### src/rtl/ram_arbiter_pkg.sv
// Shared constants for the two-master RAM arbiter: bus width, arbitration modes
// and requester identifiers.
package ram_arbiter_pkg;

   localparam int DATA_WIDTH = 32;

   localparam int ARB_ROUND_ROBIN = 0;
   localparam int ARB_FIXED       = 1;

   localparam logic REQ_ID_CORE = 1'b0;
   localparam logic REQ_ID_AUX  = 1'b1;

endpackage

### src/rtl/ram_arbiter_pick.sv
// Combinational winner selection: bus lock first, then the sole requester,
// then round-robin or fixed priority.
module arbiter_pick #(
   parameter int MAX_LOCK_CYCLES = 8,
   parameter int COUNT_W         = $clog2(MAX_LOCK_CYCLES + 1)
) (
   input  logic [1:0]         valid,
   input  logic               lastGrant,
   input  logic               lockActive,
   input  logic               lockOwner,
   input  logic [COUNT_W-1:0] lockCount,
   input  logic               fixedPriority,
   output logic               winner,
   output logic               idle,
   output logic               lockBreak
);
   import ram_arbiter_pkg::*;

   localparam logic [COUNT_W-1:0] MAX_COUNT = COUNT_W'(MAX_LOCK_CYCLES);

   logic lockLive;

   always_comb begin
      winner    = REQ_ID_CORE;
      idle      = 1'b0;
      lockBreak = 1'b0;
      lockLive  = lockActive && valid[lockOwner];
      if (lockLive && (lockCount < MAX_COUNT)) begin
         winner = lockOwner;
      end else begin
         // A live lock that reached its budget yields to one normal arbitration.
         lockBreak = lockLive;
         case (valid)
            2'b01:   winner = REQ_ID_CORE;
            2'b10:   winner = REQ_ID_AUX;
            2'b11:   winner = fixedPriority ? REQ_ID_CORE : ~lastGrant;
            default: idle   = 1'b1;
         endcase
      end
   end

endmodule

### src/rtl/ram_arbiter.sv
// Shares the single-ported main RAM between the core memory port (requester 0)
// and an auxiliary master (requester 1); routes one-cycle read data back.
module ram_arbiter #(
   parameter int DATA_WIDTH      = ram_arbiter_pkg::DATA_WIDTH,
   parameter int PRIORITY_MODE   = ram_arbiter_pkg::ARB_ROUND_ROBIN,
   parameter int MAX_LOCK_CYCLES = 8
) (
   input  logic                  clk,
   input  logic                  reset,
   input  logic                  req0_valid,
   input  logic                  req0_store,
   input  logic [DATA_WIDTH-1:0] req0_address,
   input  logic [DATA_WIDTH-1:0] req0_dataWrite,
   input  logic [3:0]            req0_byteSelect,
   input  logic                  req0_lock,
   output logic                  req0_grant,
   output logic                  req0_readValid,
   output logic [DATA_WIDTH-1:0] req0_dataRead,
   input  logic                  req1_valid,
   input  logic                  req1_store,
   input  logic [DATA_WIDTH-1:0] req1_address,
   input  logic [DATA_WIDTH-1:0] req1_dataWrite,
   input  logic [3:0]            req1_byteSelect,
   input  logic                  req1_lock,
   output logic                  req1_grant,
   output logic                  req1_readValid,
   output logic [DATA_WIDTH-1:0] req1_dataRead,
   input  logic [DATA_WIDTH-1:0] ramDataRead,
   output logic [DATA_WIDTH-1:0] addressOut,
   output logic [DATA_WIDTH-1:0] ramDataWrite,
   output logic [3:0]            byteSelect,
   output logic                  ramStore,
   output logic                  ramLoad
);
   import ram_arbiter_pkg::*;

   localparam int COUNT_W = $clog2(MAX_LOCK_CYCLES + 1);

   logic               lastGrant;
   logic               lockActive;
   logic               lockOwner;
   logic [COUNT_W-1:0] lockCount;
   logic               readPending;
   logic               readOwner;

   logic                  winner;
   logic                  idle;
   logic                  lockBreak;
   logic                  issue;
   logic                  winStore;
   logic                  winLock;
   logic [DATA_WIDTH-1:0] winAddress;
   logic [DATA_WIDTH-1:0] winData;
   logic [3:0]            winByteSelect;

   arbiter_pick #(
      .MAX_LOCK_CYCLES(MAX_LOCK_CYCLES),
      .COUNT_W        (COUNT_W)
   ) u_pick (
      .valid        ({req1_valid, req0_valid}),
      .lastGrant    (lastGrant),
      .lockActive   (lockActive),
      .lockOwner    (lockOwner),
      .lockCount    (lockCount),
      .fixedPriority(PRIORITY_MODE == ARB_FIXED),
      .winner       (winner),
      .idle         (idle),
      .lockBreak    (lockBreak)
   );

   assign issue         = ~idle & ~reset;
   assign winStore      = winner ? req1_store      : req0_store;
   assign winLock       = winner ? req1_lock       : req0_lock;
   assign winAddress    = winner ? req1_address    : req0_address;
   assign winData       = winner ? req1_dataWrite  : req0_dataWrite;
   assign winByteSelect = winner ? req1_byteSelect : req0_byteSelect;

   always_comb begin
      req0_grant   = 1'b0;
      req1_grant   = 1'b0;
      addressOut   = '0;
      ramDataWrite = '0;
      byteSelect   = 4'b0000;
      ramStore     = 1'b0;
      ramLoad      = 1'b0;
      if (issue) begin
         req0_grant   = (winner == REQ_ID_CORE);
         req1_grant   = (winner == REQ_ID_AUX);
         addressOut   = winAddress;
         ramDataWrite = winData;
         byteSelect   = winStore ? winByteSelect : 4'b0000;
         ramStore     = winStore;
         ramLoad      = ~winStore;
      end
   end

   // The RAM registers its read, so data arrives the cycle after the load strobe.
   assign req0_readValid = readPending && (readOwner == REQ_ID_CORE);
   assign req1_readValid = readPending && (readOwner == REQ_ID_AUX);
   assign req0_dataRead  = ramDataRead;
   assign req1_dataRead  = ramDataRead;

   always_ff @(posedge clk or posedge reset) begin
      if (reset) begin
         lastGrant   <= REQ_ID_AUX;
         lockActive  <= 1'b0;
         lockOwner   <= REQ_ID_CORE;
         lockCount   <= '0;
         readPending <= 1'b0;
         readOwner   <= REQ_ID_CORE;
      end else begin
         readPending <= issue & ~winStore;
         if (issue) begin
            lastGrant <= winner;
            if (!winStore) readOwner <= winner;
         end
         if (lockBreak) begin
            lockActive <= 1'b0;
            lockCount  <= '0;
         end else if (issue && winLock) begin
            lockActive <= 1'b1;
            lockOwner  <= winner;
            lockCount  <= (lockActive && lockOwner == winner) ? lockCount + COUNT_W'(1)
                                                              : COUNT_W'(1);
         end else begin
            lockActive <= 1'b0;
            lockCount  <= '0;
         end
      end
   end

endmodule

### config.mk
export PLATFORM = ihp-sg13g2
export DESIGN_NAME = ram_arbiter
export DESIGN_NICKNAME = d
export VERILOG_FILES = /design/src/rtl/ram_arbiter_pkg.sv /design/src/rtl/ram_arbiter_pick.sv /design/src/rtl/ram_arbiter.sv
export SDC_FILE = /design/constraint.sdc
export NUM_CORES = 1
export LEC_CHECK = 0
export ABC_AREA = 1
export ABC_CLOCK_PERIOD_IN_PS = 1500
export BUFFER_PORTS_ARGS = -buffer_cell sg13g2_buf_2
export CORE_AREA = 18 18 157 91
export DETAILED_ROUTE_END_ITERATION = 10
export DIE_AREA = 0 0 175 109
export GPL_TIMING_DRIVEN = 0
export PLACE_DENSITY = 0.93
export SETUP_SLACK_MARGIN = 0.1
export SLEW_MARGIN = 20
export SYNTH_ARGS = -nofsm -noshare
export SYNTH_HDL_FRONTEND = slang
export SYNTH_HIERARCHICAL = 1
export SYNTH_SLANG_ARGS = --single-unit
### constraint.sdc
create_clock -name clk -period 1.5 [get_ports clk]
set_clock_uncertainty 0.05 [all_clocks]
set_input_delay 0.15 -clock clk [delete_from_list [all_inputs] [get_ports clk]]
set_output_delay 0.15 -clock clk [all_outputs]
set_load 0.005 [all_outputs]
==> impl_metrics.toml <==
[timing]
drv_slew = 0
timing.hold.ws_ns = 0.191
fin_crit_sh_pct = 112
period_needed_ns = 1.68
slew_headroom_pct = 90.8
rsz0062_at_grt = "true"
worst_slack_ns = -0.177
setup_tns_ns = -5.39
tightest_slew_ns = 0.231
fmax_mhz = 596
finalHoldViolations = 0
drv_fanout = 0
setup-violations-final = 71

[clock_tree]
cts_hold_buf = 0
clk-insertion-delay-late_ns = 0.12
htreeDepth = 1
path_clk_slew_ns = 0.02
ctsLongestPathBuffers = 2
cts_buffers = 3
cts.sinks = 9
cts_tree = "done"
cts-root-buf = "buf_8"

[drt]
dr.first_iter.drc_count = 163
wirelength_mm = 18.5
firstDrtPassIters = 4
ant_nets = 0
vias = 3301
wire_per_inst_um = 26.8
remaining_drc_errors = 0
vias_per_cell = 4.79

[yosys]
yosysUniqueCellTypes = 23
yosysWarningCount = 4
ys_seq_area_share_pct = 14.5
syn_inst = 349
synth_area_um2 = 3040
synth_fp_nets = 525
synth_flop_cell = "dfrbpq_1"
syn_avg_cell_area_um2 = 8.71
ys_ff_latch = 9

[floorplan]
die_x_um = 175
die_h_um = 109
start_util_pct = 30.5
core_area_um2 = 9960
die_area_um2 = 19100
num_tap_cells = 0
ios = 314
fp-row-count = 19

[hold_path]
min-delay-start = "req1_store"
hp-class = "input port to register"
whs_path_depth = 4
hold_path_end = "readOwner"

[placement]
hpwl_mm = 15.5
place_area_um2 = 5700
io_buffers = 281
place_congestion = 0.595

[pwr]
peakVddDrop_mv = 2.74
p_per_area_nw_per_um2 = 200
p_leak_uw = 0.249

[global_route]
grt_max_degree = 9
grt_pass1_wl_mm = 24.6
gr-total-overflow = 0
track_usage_pct = 11.4
antenna_found_initial = 0
grt_pass1_vias = 3059

[setup_path]
crit_path_max_fanout = 4
critical_path_class = "register to primary output"
arrival_ns = 1.48
worst-r2r-setup-slack_ns = 0.04
rr_worst_depth = 13
crit_path_start_kind = "register"
r2r-end = "lockCount[3]"
worstSetupEndpointType = "primary output"
crit_required_ns = 1.30
critPathLaunch = "lockOwner"
r2r_start = "lockOwner"

[cells_and_area]
final_util_pct = 74.8
drive_above_1_share_pct = 58.3
synthToLayoutAreaGrowth_pct = 145
layout_common_cells = "289 x buf_2, 86 x buf_1, 76 x inv_1"
layout_commonest_cell = "buf_2"
n_antenna_cell = 0
nNetsFinal = 866
fin_area_um2 = 7460

[status]
violations = "setup timing"
status = "complete, but fails checks"

[run]
cap_violations = 0
==> layout make-up <==
cell class | instances | area, um^2
Timing Repair Buffer | 336 | 3740
Fill cell | 463 | 2510
Multi-Input combinational cell | 183 | 1760
Buffer | 78 | 991
Sequential cell | 9 | 445
Inverter | 78 | 434
Clock buffer | 3 | 70.8
Tie cell | 1 | 7.26
Clock inverter | 1 | 5.44
==> cells by family (layout without fill, tap and decap cells) <==
| logic type | Yosys count | count (layout) | share of synthesized area (%) |
|---|---|---|---|
| buf+inv | 156 | 496 | 35.0 |
| simple gates | 107 | 107 | 27.2 |
| flops | 9 | 9 | 14.5 |
| other cells | 1 | 1 | 0.239 |
| xor+xnor | 2 | 2 | 0.955 |
| compound gates | 74 | 74 | 22.1 |
==> repair_timing <==
item	in CTS	in global routing
setup endpoints to repair	73	77
pin swaps	9	21
gates resized for setup	65	107
setup buffers	22	17
==> critical path, stage by stage (launching register included) <==
cell and delay [ns]:
dfrbpq_2 0.20, nor2_2 0.04, nor2b_2 0.08, nand3_1 0.12, nand2_2 0.05, nand2_2 0.07
buf_8 0.09, nor2_2 0.06, buf_1 0.07, buf_1 0.06, buf_1 0.07, buf_1 0.08
buf_1 0.09, buf_1 0.07, buf_1 0.06, buf_1 0.06, buf_2 0.08
==> stage by stage <==
step	worst slack, ns	cells	total power (uW)
after CTS	-0.0924	672	1290
after global placement	0.0145	630	920
after floorplan	0.344	349	585
after global routing	-0.287	689	1560
final	-0.177	689	1490
after detailed placement	-0.475	646	960
==> worst max path at each step <==
| stage | end | slack [ns] | depth (start not counted) |
|---|---|---|---|
| floorplan | addressOut[0] | 0.34 | 10 |
| global placement | ramDataWrite[30] | 0.01 | 11 |
| detailed placement | ramDataWrite[30] | -0.48 | 13 |
| CTS | ramDataWrite[30] | -0.09 | 13 |
| global route | req0_grant | -0.29 | 16 |
| finish | req0_grant | -0.18 | 16 |
==> registers in the layout, indices dropped and copies added, names as in the netlist <==
register / cells
lockOwner: 1
lastGrant: 1
lockActive: 1
lockCount: 4
readPending: 1
readOwner: 1
==> power breakdown <==
group          switching (uW)  total [uW]  internal [uW]
Sequential               10.5         365            354
Clock                    65.3         214            149
Combinational             359         911            552
Total                     435        1490           1050
==> routing by layer <==
| layer | vias to the layer above | track usage [%] | routed length, um |
|---|---|---|---|
| Metal5 | - | 0 | 0 |
| Metal4 | 0 | 0 | 814 |
| Metal3 | 119 | 15.1 | 6680 |
| Metal2 | 1511 | 32.7 | 11000 |
| Metal1 | 1671 | - | - |
==> cell usage after synthesis (2+ instances only) <==
library cell	number	area share [%]
nand2_1	82	20
inv_1	76	14
buf_1	66	16
o21ai_1	65	19
a21oi_1	9	2.7
dfrbpq_1	9	15
buf_2	8	2.4
nor2_1	7	1.7
nand3_1	6	1.8
nor2_2	4	1.4
buf_8	3	2.3
inv_2	2	0.48
nor2b_1	2	0.60
No activity file was read; power rests on OpenSTA's default activity.
